===== src/rtl/pwm_dimmer_mc.sv =====
// pwm_dimmer_mc: multi-channel PWM LED dimmer with shadowed duty and fade.
//
// One prescaler and one RES-bit period counter are shared by all channels.
// Each channel keeps a target duty (written at any time) and an active duty
// (used for the waveform). The active duty only changes at period
// boundaries, so an output never shows a runt or glitch pulse. In fade mode
// the active duty moves one LSB per period toward the target.
//
// Ports:
//   clk, rst_n   clock, asynchronous active-low reset
//   en           global enable; low clears counters/outputs, snaps duties
//   prescale     counter advances every prescale+1 clk cycles (live)
//   wr_en        one-cycle duty write strobe
//   wr_ch        channel of the write (>= CHANNELS is ignored)
//   wr_duty      new target duty, clamped to 2^RES
//   wr_fade      1 = ramp to target, 0 = jump to target
//   pwm          registered PWM outputs
//   period_tick  registered one-cycle pulse at each period boundary
//   fade_done    per channel, active duty equals target duty
module pwm_dimmer_mc #(
  parameter int CHANNELS = 4,
  parameter int RES      = 8,
  parameter int PRESC_W  = 8,
  parameter int CH_W     = 2
) (
  input  logic                clk,
  input  logic                rst_n,
  input  logic                en,
  input  logic [PRESC_W-1:0]  prescale,
  input  logic                wr_en,
  input  logic [CH_W-1:0]     wr_ch,
  input  logic [RES:0]        wr_duty,
  input  logic                wr_fade,
  output logic [CHANNELS-1:0] pwm,
  output logic                period_tick,
  output logic [CHANNELS-1:0] fade_done
);

  localparam logic [RES:0]     DUTY_MAX  = {1'b1, {RES{1'b0}}};
  localparam logic [RES:0]     DUTY_ONE  = 1;
  localparam logic [RES-1:0]   CTR_MAX   = '1;
  localparam logic [RES-1:0]   CTR_ONE   = 1;
  localparam logic [PRESC_W-1:0] PRESC_ONE = 1;

  logic [PRESC_W-1:0] presc_cnt;
  logic [RES-1:0]     ctr;
  logic [RES-1:0]     ctr_nxt;
  logic               tick;
  logic               boundary;
  logic [RES:0]       wr_duty_clamp;

  logic [RES:0]       duty_act  [CHANNELS];
  logic [RES:0]       duty_tgt  [CHANNELS];
  logic [RES:0]       tgt_wt    [CHANNELS];
  logic [RES:0]       duty_nxt  [CHANNELS];
  logic [RES:0]       duty_used [CHANNELS];
  logic [CHANNELS-1:0] fade;
  logic [CHANNELS-1:0] fade_wt;
  logic [CHANNELS-1:0] wr_hit;
  logic [CHANNELS-1:0] pwm_nxt;

  assign tick          = en && (presc_cnt == prescale);
  assign ctr_nxt       = ctr + CTR_ONE;
  assign boundary      = tick && (ctr == CTR_MAX);
  assign wr_duty_clamp = (wr_duty > DUTY_MAX) ? DUTY_MAX : wr_duty;

  // Target and fade flag are write-through so a write landing in the
  // boundary cycle already takes effect at that boundary.
  always_comb begin
    wr_hit    = '0;
    fade_wt   = '0;
    pwm_nxt   = '0;
    tgt_wt    = '{default: '0};
    duty_nxt  = '{default: '0};
    duty_used = '{default: '0};
    for (int i = 0; i < CHANNELS; i++) begin
      wr_hit[i]  = wr_en && (int'(wr_ch) == i);
      tgt_wt[i]  = wr_hit[i] ? wr_duty_clamp : duty_tgt[i];
      fade_wt[i] = wr_hit[i] ? wr_fade : fade[i];
      if (!fade_wt[i])
        duty_nxt[i] = tgt_wt[i];
      else if (duty_act[i] < tgt_wt[i])
        duty_nxt[i] = duty_act[i] + DUTY_ONE;
      else if (duty_act[i] > tgt_wt[i])
        duty_nxt[i] = duty_act[i] - DUTY_ONE;
      else
        duty_nxt[i] = duty_act[i];
      duty_used[i] = boundary ? duty_nxt[i] : duty_act[i];
      // Extra MSB lets duty 2^RES compare above every counter value.
      pwm_nxt[i]   = ({1'b0, ctr_nxt} < duty_used[i]);
    end
  end

  always_ff @(posedge clk or negedge rst_n) begin
    if (!rst_n) begin
      presc_cnt   <= '0;
      ctr         <= '0;
      pwm         <= '0;
      period_tick <= 1'b0;
      fade        <= '0;
      for (int i = 0; i < CHANNELS; i++) begin
        duty_act[i] <= '0;
        duty_tgt[i] <= '0;
      end
    end else begin
      for (int i = 0; i < CHANNELS; i++) begin
        duty_tgt[i] <= tgt_wt[i];
      end
      fade <= fade_wt;
      if (!en) begin
        presc_cnt   <= '0;
        ctr         <= '0;
        pwm         <= '0;
        period_tick <= 1'b0;
        // Disabled: pending fades snap to their (post-write) target.
        for (int i = 0; i < CHANNELS; i++) begin
          duty_act[i] <= tgt_wt[i];
        end
      end else begin
        period_tick <= boundary;
        if (tick) begin
          presc_cnt <= '0;
          ctr       <= ctr_nxt;
          pwm       <= pwm_nxt;
        end else begin
          presc_cnt <= presc_cnt + PRESC_ONE;
        end
        if (boundary) begin
          for (int i = 0; i < CHANNELS; i++) begin
            duty_act[i] <= duty_nxt[i];
          end
        end
      end
    end
  end

  always_comb begin
    fade_done = '0;
    for (int i = 0; i < CHANNELS; i++) begin
      fade_done[i] = (duty_act[i] == duty_tgt[i]);
    end
  end

endmodule


===== config.mk =====
export PLATFORM = ihp-sg13g2
export DESIGN_NAME = pwm_dimmer_mc
export DESIGN_NICKNAME = d
export VERILOG_FILES = /design/src/rtl/pwm_dimmer_mc.sv
export SDC_FILE = /design/constraint.sdc
export NUM_CORES = 1
export LEC_CHECK = 0
export BUFFER_PORTS_ARGS = -buffer_cell sg13g2_buf_1
export CORE_UTILIZATION = 60
export CTS_CLUSTER_SIZE = 6
export DETAILED_ROUTE_END_ITERATION = 16
export GPL_TIMING_DRIVEN = 0
export PLACE_DENSITY = 0.85
export SYNTH_ARGS = -nofsm -noshare
export SYNTH_HDL_FRONTEND = slang
export SYNTH_SLANG_ARGS = --single-unit

===== constraint.sdc =====
create_clock -name clk -period 3.4 [get_ports clk]
set_clock_uncertainty 0.15 [all_clocks]
set_input_delay 0.17 -clock clk [delete_from_list [all_inputs] [get_ports clk]]
set_output_delay 0.17 -clock clk [all_outputs]
set_load 0.01 [all_outputs]

==> metrics.cfg, run 1 <==
[clock_tree]
clkTransAtPathRegs_ns = 0.03
clk_latency_ns = 0.31
htree_levels = 4
cts_num_sinks = 97
cts_buffer_depth = 2
root_buffer = buf_8
cts-buffers-inserted = 17
cts_tree = done

[route]
drt-initial-drc-count = 935
drt-wirelength-per-cell_microns = 30.6
wl_metal3_microns = 18500
wl_metal4_microns = 5690
top_layer = Metal5
finalWirelength_microns = 42500
remaining_drc_errors = 0
dr_total_vias = 10100
drt-vias-per-instance = 7.27
drt.antenna.violating_nets = 0
wl_metal2_microns = 17800
dr.pass1.iters = 5

[logic_synthesis]
netlist.area_leader.share_pct = 30.0
ys_warn_count = 1
ys_types = 37
yosys.area_share.xor_xnor_pct = 6.50
syn_area_sq_um = 15800
ys.flop_type = dfrbpq_1
syn_nets = 1266
synth_area_leaders = dfrbpq_1, o21ai_1, a21oi_1
ys_seq_elements = 97
synth-seq-area-share_pct = 30.0
synth-simple-area-share_pct = 29.7
synth.avg_cell_area_sq_um = 12.8
synthTopCellsByCount = o21ai_1, a21oi_1, nor2_1
synth.area.mux_share_pct = 4.25
synthMostInstantiatedCell = o21ai_1
netlist_instances = 1242
yosysTopAreaCell = dfrbpq_1
synth_comb_area_leader = simple AND/OR/NAND/NOR gates
synth_compound_gate_area_share_pct = 20.7

[timing]
slew_headroom_pct = 77.2
tightest_slew_ns = 0.571
timing.final.crit_share_pct = 92.3
period_needed_ns = 3.14
rsz0062_at_grt = false
fin_ws_ns = 0.260
hold_viol = 0
setup_viol = 0
finalSetupTns_ns = 0
slew_violations = 0
max_freq_mhz = 319
fanout_violations = 1

[grt]
grt_max_degree = 17
grt_usage_pct = 14.7
antenna_found_initial = 0
overflow = 0
grt_pass1_vias = 9525
grt_pass1_wl_microns = 65700

[finish]
layout.area.seq_sq_um = 4750
multi_input_area_sq_um = 9690
layout-drive-gt1-share_pct = 3.96
fill_cells = 1356
nets = 1401
final_util_pct = 68.1
synthToLayoutAreaGrowth_pct = 10.6
antenna_cells = 0

[critical_path]
r2r_end = pwm[0]
cp.required_ns = 3.44
critPathCaptureType = flop
critPathKind = flop to flop
cp-start-kind = flop
critPathMaxFanout = 8
startpoint = ctr[3]
rrSetupSlack_ns = 0.26
endpoint = pwm[0]
rr_startpoint = ctr[3]
crit_arrival_ns = 3.18
r2r_cells = 19

[floorplan]
rows = 42
initial_core_util_pct = 61.5
core_sq_um = 25800
nWellTaps = 0
die_x_microns = 198
dieHeight_microns = 198
ios = 33
dieArea_sq_um = 39000

[run]
max_cap_viol_count = 0

[status]
failed_checks = fanout limit
status = finished, violations left

[pwr]
p_sw_share_pct = 28.8
combPwrFrac_pct = 29.0
internal_power_uw = 2900
power_switching_uw = 1170
p_leak_uw = 0.596
clkPwrFrac_pct = 27.2
powerDensity_nw_per_um2 = 232
pwr-share-seq_pct = 43.8
peakVddDrop_mv = 13.3

[placed_design]
port-buffer-count = 27
routabilityCongestion = 0.496
hpwl_microns = 33000
pre_cts_slack_ns = 0.0961

[min_path]
hold_path.class = input port to flop

power by group through the flow:
stage / logic (uW) / registers, uW / clock network, uW
5_1_grt: 1280 / 1790 / 1160
3_5_place_dp: 1130 / 1790 / 0
2_1_floorplan: 834 / 1780 / 0
3_3_place_gp: 1050 / 1800 / 0
6_report: 1180 / 1780 / 1110
4_1_cts: 1140 / 1780 / 1110
cells by family (layout without fill, tap and decap cells):
logic type	after synthesis	count (layout)
simple gates	511	511
compound gates	326	326
buf+inv	200	348
flops	97	97
xor+xnor	71	71
mux	37	37
critical path, stage by stage, from the launching register on:
cell and delay, ns:
dfrbpq_1 0.17, buf_2 0.07, buf_1 0.19, nand4_1 0.15, buf_1 0.16, nor2_2 0.11
nand3_1 0.10, buf_2 0.13, or2_1 0.11, buf_1 0.13, buf_1 0.15, buf_1 0.22
buf_1 0.19, buf_1 0.24, a21oi_1 0.13, nor2_1 0.05, a21oi_1 0.17, nor2_1 0.07
or4_1 0.23, a21o_1 0.11
routing by layer:
layer,track usage [%],up-vias
Metal2,34.7,4599
Metal5,0.377,-
Metal4,2.62,50
Metal1,-,4701
Metal3,22.6,753
placed cells by master (no fill, tap or decap), drive strengths merged:
master,count
inv,102
and2,16
nand2b,39
nor2b,23
nor3,49
xnor2,49
or3,12
and3,20
nand3,44
nor4,26
and4,10
or2,24
a21oi,112
o21ai,128
dfrbpq,97
nor2,102
mux2,37
buf,246
or4,9
nand3b,19
a22oi,29
a221oi,28
xor2,22
a21o,29
nand2,92
nand4,26
metrics by stage:
stage / instance area (sq um) / std cells / hold WS (ns) / power [uW]
global placement: 16000 / 1269 / 0.178 / 2850
global route: 17500 / 1390 / 0.0462 / 4230
finish: 17500 / 1390 / 0.0777 / 4070
CTS: 17500 / 1387 / 0.0432 / 4030
detailed placement: 16700 / 1355 / 0.185 / 2920
floorplan: 15800 / 1242 / 0.117 / 2610
flip-flops by register name, summed over array words and instances (netlist names):
signal / cells
fade: 4
pwm: 4
duty_tgt: 36
period_tick: 1
ctr: 8
duty_act: 36
presc_cnt: 8
how the worst min path moves through the flow:
stage          slack, ns  cells after the start           end    startpoint
2_1_floorplan       0.12                      0        ctr[0]         rst_n
3_3_place_gp        0.18                      2        ctr[5]        ctr[5]
3_5_place_dp        0.18                      2  presc_cnt[7]  presc_cnt[7]
4_1_cts             0.04                      4  duty_tgt[23]    wr_duty[8]
5_1_grt             0.05                      4  duty_tgt[23]    wr_duty[8]
6_report            0.08                      4  duty_tgt[23]    wr_duty[8]
what timing repair did:
| item | 4_1_cts | 5_1_grt |
|---|---|---|
| resized for setup | 0 | 4 |
| setup buffers | 0 | 3 |
| hold buffers | 0 | 0 |
| setup endpoints to repair | 0 | 5 |
final cells by class:
type / instances / area share (%)
Clock inverter: 15 / 0.466
Clock buffer: 17 / 4.27
Inverter: 87 / 2.70
Sequential cell: 97 / 27.1
Buffer: 113 / 5.31
Multi-Input combinational cell: 945 / 55.3
Timing Repair Buffer: 116 / 4.84
(Power assumes the default switching activity.)
==> inputs of run 2 (changes only) <==
--- a/config.mk
+++ b/config.mk
@@ -5,6 +5,7 @@
 export SDC_FILE = /design/constraint.sdc
 export NUM_CORES = 1
 export LEC_CHECK = 0
+export ABC_AREA = 1
 export BUFFER_PORTS_ARGS = -buffer_cell sg13g2_buf_1
 export CORE_UTILIZATION = 60
 export CTS_CLUSTER_SIZE = 6
==> run 2 against run 1 <==
Net effect: critical path depth is 10 higher; critical path type unchanged; total power is 3.1% lower; largest cell class unchanged; utilization is 0.57 points lower; routed wire length is 15% lower; clock-buffer cell count stayed put; final area is 5.8% lower; global-route usage is 1.3 points lower; the flow still finishes with violations (fanout limit).
==> metrics.cfg, run 2 <==
[logic_synthesis]
yosysTopAreaCell = dfrbpq_1
synthMostInstantiatedCell = nand2_1
syn_nets = 1340  ; +5.8%
synthTopCellsByCount = nand2_1, nor2_1, inv_1
netlist_instances = 1316  ; +6.0%
ys_warn_count = 1  ; unchanged
synth-seq-area-share_pct = 31.6  ; +1.6 points
ys.flop_type = dfrbpq_1
synth_area_leaders = dfrbpq_1, nand2_1, nor2_1
ys_types = 33  ; -11%
syn_area_sq_um = 15000  ; -5.1%
synth.avg_cell_area_sq_um = 11.4  ; -10%
ys_seq_elements = 97  ; unchanged
netlist.area_leader.share_pct = 31.6  ; +1.6 points

[route]
remaining_drc_errors = 0  ; unchanged
drt-initial-drc-count = 729  ; -22%
drt.antenna.violating_nets = 0  ; unchanged
dr.pass1.iters = 5  ; unchanged
dr_total_vias = 8986  ; -11%
finalWirelength_microns = 36300  ; -15%
drt-vias-per-instance = 6.28  ; -14%
drt-wirelength-per-cell_microns = 25.4  ; -17%

[timing]
period_needed_ns = 3.19  ; +0.0463 ns
tightest_slew_ns = 0.487  ; -0.0836 ns
max_freq_mhz = 314  ; -1.5%
slew_violations = 0  ; unchanged
slew_headroom_pct = 80.6  ; +3.3 points
timing.final.crit_share_pct = 93.7  ; +1.4 points
rsz0062_at_grt = false
hold_viol = 0  ; unchanged
fanout_violations = 1  ; unchanged
finalSetupTns_ns = 0  ; unchanged
fin_ws_ns = 0.214  ; -0.0463 ns
setup_viol = 0  ; unchanged
timing.hold.ws_ns = 0.0281  ; -0.0496 ns

[run]
max_cap_viol_count = 0  ; unchanged

[min_path]
whs_endpoint = duty_tgt[28]
hold_start = wr_duty[1]
hold_depth = 3  ; -1
hold_path.class = input port to flop

[floorplan]
dieArea_sq_um = 37400  ; -4.2%
nWellTaps = 0  ; unchanged
initial_core_util_pct = 61.5  ; -0.067 points
rows = 41  ; -2.4%
dieHeight_microns = 193  ; -2.1%
ios = 33  ; unchanged
core_sq_um = 24500  ; -5.0%
die_x_microns = 193  ; -2.1%

[pwr]
combPwrFrac_pct = 27.6  ; -1.4 points
internal_power_uw = 2810  ; -2.9%
powerDensity_nw_per_um2 = 239  ; +2.8%
power_switching_uw = 1130  ; -3.7%
p_sw_share_pct = 28.6  ; -0.16 points
finalPower_uw = 3940  ; -3.1%
pwr-share-seq_pct = 44.5  ; +0.7 points
p_leak_uw = 0.576  ; -3.3%
peakVddDrop_mv = 10.8  ; -19%
clkPwrFrac_pct = 27.9  ; +0.7 points

[critical_path]
critical-path-top-delay-family = simple AND/OR/NAND/NOR gates
cp-start-kind = flop
crit_arrival_ns = 3.22  ; +0.04 ns
critPathMaxFanout = 8  ; unchanged
r2r_cells = 29  ; +10
rr_startpoint = ctr[1]
path_common_cell = nand2_1
worst-path-buf-inv = 9  ; unchanged
cpMaxStageDelayCell = nor2_2
r2r_end = pwm[2]
slowest_delay_ns = 0.27  ; +0.03 ns
critPathCaptureType = flop
critPathKind = flop to flop
rrSetupSlack_ns = 0.21  ; -0.05 ns
cp.required_ns = 3.44  ; about the same

[grt]
grt_max_degree = 17  ; unchanged
grt_usage_pct = 13.4  ; -1.3 points
overflow = 0  ; unchanged
antenna_found_initial = 0  ; unchanged
grt_pass1_wl_microns = 57000  ; -13%
grt_pass1_vias = 8622  ; -9.5%

[clock_tree]
cts_buffer_depth = 2  ; unchanged
htree_levels = 4  ; unchanged
clkTransAtPathRegs_ns = 0.03  ; about the same
cts_tree = done
cts-buffers-inserted = 17  ; unchanged
root_buffer = buf_8
cts_num_sinks = 97  ; unchanged
clk_latency_ns = 0.30  ; about the same

[finish]
synthToLayoutAreaGrowth_pct = 9.79
final_util_pct = 67.5  ; -0.57 points
reg_top3 = duty_act x36, duty_tgt x36
nets = 1443  ; +3.0%
mostFrequentLayoutCell = nand2_1
fill_cells = 1306  ; -3.7%
layout-drive-gt1-share_pct = 8.24  ; +4.3 points
layout_common_cells = nand2_1, inv_1, nor2_1
antenna_cells = 0  ; unchanged

[placed_design]
pre_cts_slack_ns = 0.115  ; +0.0186 ns
hpwl_microns = 28500  ; -14%
routabilityCongestion = 0.487  ; -1.8%
port-buffer-count = 28  ; +3.7%

[status]
failed_checks = fanout limit
status = finished, violations left

## run 2: cell types whose count changed in the layout (fill, tap and decap cells not counted), moves of 24 or more
cell,previous run,this run
a221oi_1,28,1
nand2_2,0,35
nor2_1,100,143
nand2_1,92,375
o21ai_1,128,100
a21oi_1,110,73
nand3_1,44,77
buf_1,202,124
a21o_1,29,4
inv_1,102,147
or2_1,24,0
nor3_1,48,21
mux2_1,36,4
## run 2: layer usage
metal	vias up	wire length [microns]	global-route usage (%)	share of wire, %
Metal1	4468	-	-	-
Metal2	4007	16900	32.8	46
Metal3	497	15400	20.4	42
Metal4	14	3950	1.78	11
Metal5	-	146	0.0760	0.40
## run 2: worst max path at each step
stage	from	to	cells after the start
final	ctr[1]	pwm[2]	29
after global routing	wr_duty[8]	pwm[0]	34
after CTS	wr_duty[8]	pwm[3]	32
after detailed placement	wr_duty[8]	pwm[3]	27
after global placement	rst_n	duty_tgt[22]	1
after floorplan	wr_ch[0]	pwm[2]	26
## run 2: logic make-up (layout without fill, tap and decap cells)
| family | Yosys count | in the layout | synth area share [%] |
|---|---|---|---|
| AOI/OAI and AO/OA | 200 | 200 | 12.5 |
| buffers and inverters | 214 | 330 | 9.98 |
| DFF | 97 | 97 | 31.6 |
| muxes | 4 | 4 | 0.482 |
| xor gates and xnor gates | 59 | 59 | 5.69 |
| and+or+nand+nor | 742 | 742 | 39.8 |
## run 2: repair_timing
item / 4_1_cts / 5_1_grt
resized for setup: 0 / 7
endpoints found under the setup margin: 0 / 4
hold endpoints to repair: 1 / 0
setup buffers: 0 / 2
hold buffers: 1 / 0
## run 2: area by class of cell
class,instances,area (sq um),area share [%]
Buffer,69,675,4.09
Clock buffer,17,749,4.54
Clock inverter,15,81.6,0.494
Inverter,145,827,5.01
Multi-Input combinational cell,1005,8810,53.3
Sequential cell,97,4750,28.8
Timing Repair Buffer,84,622,3.77
## run 2: metrics by stage
| step | cell area [sq um] | instances |
|---|---|---|
| after global routing | 16500 | 1432 |
| after global placement | 15200 | 1344 |
| after CTS | 16500 | 1430 |
| after floorplan | 15000 | 1316 |
| final | 16500 | 1432 |
| after detailed placement | 15600 | 1397 |
## run 2: tightest hold or removal path, cell delays in order
cell	delay, ns
buf_1	0.06
nand2_2	0.08
o21ai_1	0.12
## run 2: power groups by stage
stage                     sequential [uW]  combinational [uW]  clock, uW
after floorplan                      1750                 799          0
after global placement               1770                 998          0
after detailed placement             1770                1050          0
after CTS                            1750                1060       1110
after global routing                 1760                1210       1150
final                                1750                1090       1100
==> inputs of run 3 (changes only) <==
--- a/config.mk
+++ b/config.mk
@@ -7,6 +7,7 @@
 export LEC_CHECK = 0
 export ABC_AREA = 1
 export BUFFER_PORTS_ARGS = -buffer_cell sg13g2_buf_1
+export CORE_ASPECT_RATIO = 1.2
 export CORE_UTILIZATION = 60
 export CTS_CLUSTER_SIZE = 6
 export DETAILED_ROUTE_END_ITERATION = 16
==> constraint.sdc (replaced) <==
create_clock -name clk -period 2.96 [get_ports clk]
set_clock_uncertainty 0.15 [all_clocks]
set_input_delay 0.148 -clock clk [delete_from_list [all_inputs] [get_ports clk]]
set_output_delay 0.148 -clock clk [all_outputs]
set_load 0.01 [all_outputs]
==> run 3 against run 2 <==
Net effect: the run still ends with fanout limit unresolved; final area grew 0.81%; sequential power up 15%; cell count grew 0.56%; sequential share of layout area shrank 0.23 points; global-route usage about the same; critical path depth down 4; routed wire length grew 2.4%.
==> metrics.cfg, run 3 (synthesized netlist as in run 2, its figures left out) <==
[min_path]
hold_depth = 5  ; +2
hold_path.class = input port to flop
whs_endpoint = duty_tgt[35]
hold_start = wr_ch[1]

[pwr]
power_switching_uw = 1300  ; +15%
pwr-share-seq_pct = 44.3  ; -0.2 points
peakVddDrop_mv = 5.29  ; -51%
p_leak_uw = 0.567  ; -1.6%
clkPwrFrac_pct = 27.8  ; about the same
powerDensity_nw_per_um2 = 273  ; +14%
combPwrFrac_pct = 27.9  ; +0.3 points
p_sw_share_pct = 28.7  ; +0.032 points
internal_power_uw = 3240  ; +15%

[floorplan]
core_sq_um = 24500  ; about the same
dieArea_sq_um = 37400  ; +0.12%
nWellTaps = 0  ; unchanged
die_x_microns = 180  ; -7.1%
rows = 45  ; +9.8%
dieHeight_microns = 208  ; +7.8%
initial_core_util_pct = 61.4  ; about the same
ios = 33  ; unchanged

[finish]
layout.area.seq_sq_um = 4750  ; unchanged
final_cell_area_sq_um = 16700  ; +0.81%
layout_common_cells = nand2_1, inv_1, nor2_1
nets = 1451  ; +0.55%
reg_top3 = duty_act x36, duty_tgt x36
fill_cells = 1322  ; +1.2%
mostFrequentLayoutCell = nand2_1
synthToLayoutAreaGrowth_pct = 10.7
antenna_cells = 0  ; unchanged
multi_input_area_sq_um = 8820  ; about the same
layout-drive-gt1-share_pct = 8.89  ; +0.65 points

[clock_tree]
clkTransAtPathRegs_ns = 0.03  ; about the same
cts_buffer_depth = 2  ; unchanged
clk_latency_ns = 0.31  ; about the same
htree_levels = 4  ; unchanged
root_buffer = buf_8
cts_tree = done
cts_num_sinks = 97  ; unchanged
cts-buffers-inserted = 17  ; unchanged

[placed_design]
place_area_sq_um = 15600  ; about the same
port-buffer-count = 28  ; unchanged
hpwl_microns = 29000  ; +1.8%
routabilityCongestion = 0.497  ; +2.0%

[timing]
max_freq_mhz = 353  ; +12%
timing.final.crit_share_pct = 95.8  ; +2.1 points
slew_headroom_pct = 82.5  ; +1.9 points
period_needed_ns = 2.84  ; -0.351 ns
setup_viol = 0  ; unchanged
tightest_slew_ns = 0.440  ; -0.0474 ns
timing.hold.ws_ns = 0.0411  ; +0.0130 ns
slew_violations = 0  ; unchanged
hold_viol = 0  ; unchanged
fanout_violations = 1  ; unchanged
rsz0062_at_grt = true

[grt]
grt_pass1_wl_microns = 56300  ; -1.3%
overflow = 0  ; unchanged
grt_usage_pct = 13.4  ; about the same
grt_max_degree = 17  ; unchanged
antenna_found_initial = 0  ; unchanged
grt_pass1_vias = 8318  ; -3.5%

[route]
dr.pass1.iters = 5  ; unchanged
drt-wirelength-per-cell_microns = 25.8  ; +1.8%
remaining_drc_errors = 0  ; unchanged
drt-initial-drc-count = 869  ; +19%
drt.antenna.violating_nets = 0  ; unchanged
drt-vias-per-instance = 6.44  ; +2.7%
finalWirelength_microns = 37200  ; +2.4%
dr_total_vias = 9276  ; +3.2%

[critical_path]
critPathCaptureType = flop
crit_arrival_ns = 2.86  ; -0.36 ns
rr_startpoint = ctr[1]
worst-path-buf-inv = 11  ; +2
rrSetupSlack_ns = 0.12  ; -0.09 ns
cpMaxStageDelayCell = dfrbpq_1
r2r_cells = 25  ; -14%
critPathKind = flop to flop
critical-path-top-delay-family = buffers and inverters
cp.required_ns = 2.99  ; -0.45 ns
cp-start-kind = flop
slowest_delay_ns = 0.17  ; -0.10 ns
critPathMaxFanout = 8  ; unchanged
r2r_end = pwm[2]
path_common_cell = buf_2

[status]
status = finished, violations left
failed_checks = fanout limit

[run]
max_cap_viol_count = 0  ; unchanged

-- run 3: worst max-delay path by stage --
stage,slack (ns),cells after the start,to,startpoint
finish,0.12,25,pwm[2],ctr[1]
global placement,0.02,1,duty_tgt[23],rst_n
detailed placement,-0.20,27,pwm[3],wr_duty[8]
global route,-0.06,28,pwm[2],ctr[1]
floorplan,0.80,26,pwm[2],wr_ch[0]
CTS,0.02,25,pwm[2],ctr[1]
-- run 3: through the flow --
step / util [%] / std cells / setup slack (ns) / power (uW) / TNS [ns]
3_5_place_dp: 63.8 / 1395 / -0.204 / 3230 / -0.524
3_3_place_gp: 62.2 / 1344 / 0.0172 / 3180 / 0
6_report: 68.0 / 1440 / 0.125 / 4540 / 0
5_1_grt: 68.0 / 1440 / -0.0551 / 4740 / -0.0656
4_1_cts: 67.4 / 1431 / 0.0178 / 4510 / 0
2_1_floorplan: - / 1316 / 0.805 / 2930 / 0
-- run 3: cell type report --
cell class | instances | share of cell area [%]
Clock buffer | 17 | 4.50
Clock inverter | 15 | 0.490
Timing Repair Buffer | 92 | 4.51
Multi-Input combinational cell | 1005 | 52.9
Sequential cell | 97 | 28.5
Inverter | 145 | 4.96
Buffer | 69 | 4.05
-- run 3: power groups by stage --
stage	registers, uW	clock network (uW)	logic (uW)
global route	2020	1330	1390
global placement	2040	0	1150
finish	2010	1260	1270
CTS	2010	1270	1220
floorplan	2020	0	918
detailed placement	2030	0	1210
-- run 3: timing repair --
item / 4_1_cts / 5_1_grt
hold buffers: 3 / 4
gates resized for setup: 2 / 14
endpoints found under the setup margin: 4 / 4
hold endpoints to repair: 3 / 4
setup buffers: 1 / 5
pin swaps: 1 / 3
-- run 3: per-layer routing --
layer	track usage, %	wire length [microns]	vias to the layer above
Metal2	35.3	17700	4159
Metal5	0.211	222	-
Metal3	18.7	14700	607
Metal1	-	-	4493
Metal4	1.18	4550	17
-- run 3: worst reg2reg max path: cells and delay by family (launching register included) --
| family | cells | stage delay, ns |
|---|---|---|
| buf+inv | 11 | 1.19 |
| simple gates | 12 | 0.95 |
| compound gates | 2 | 0.24 |
| flops | 1 | 0.17 |
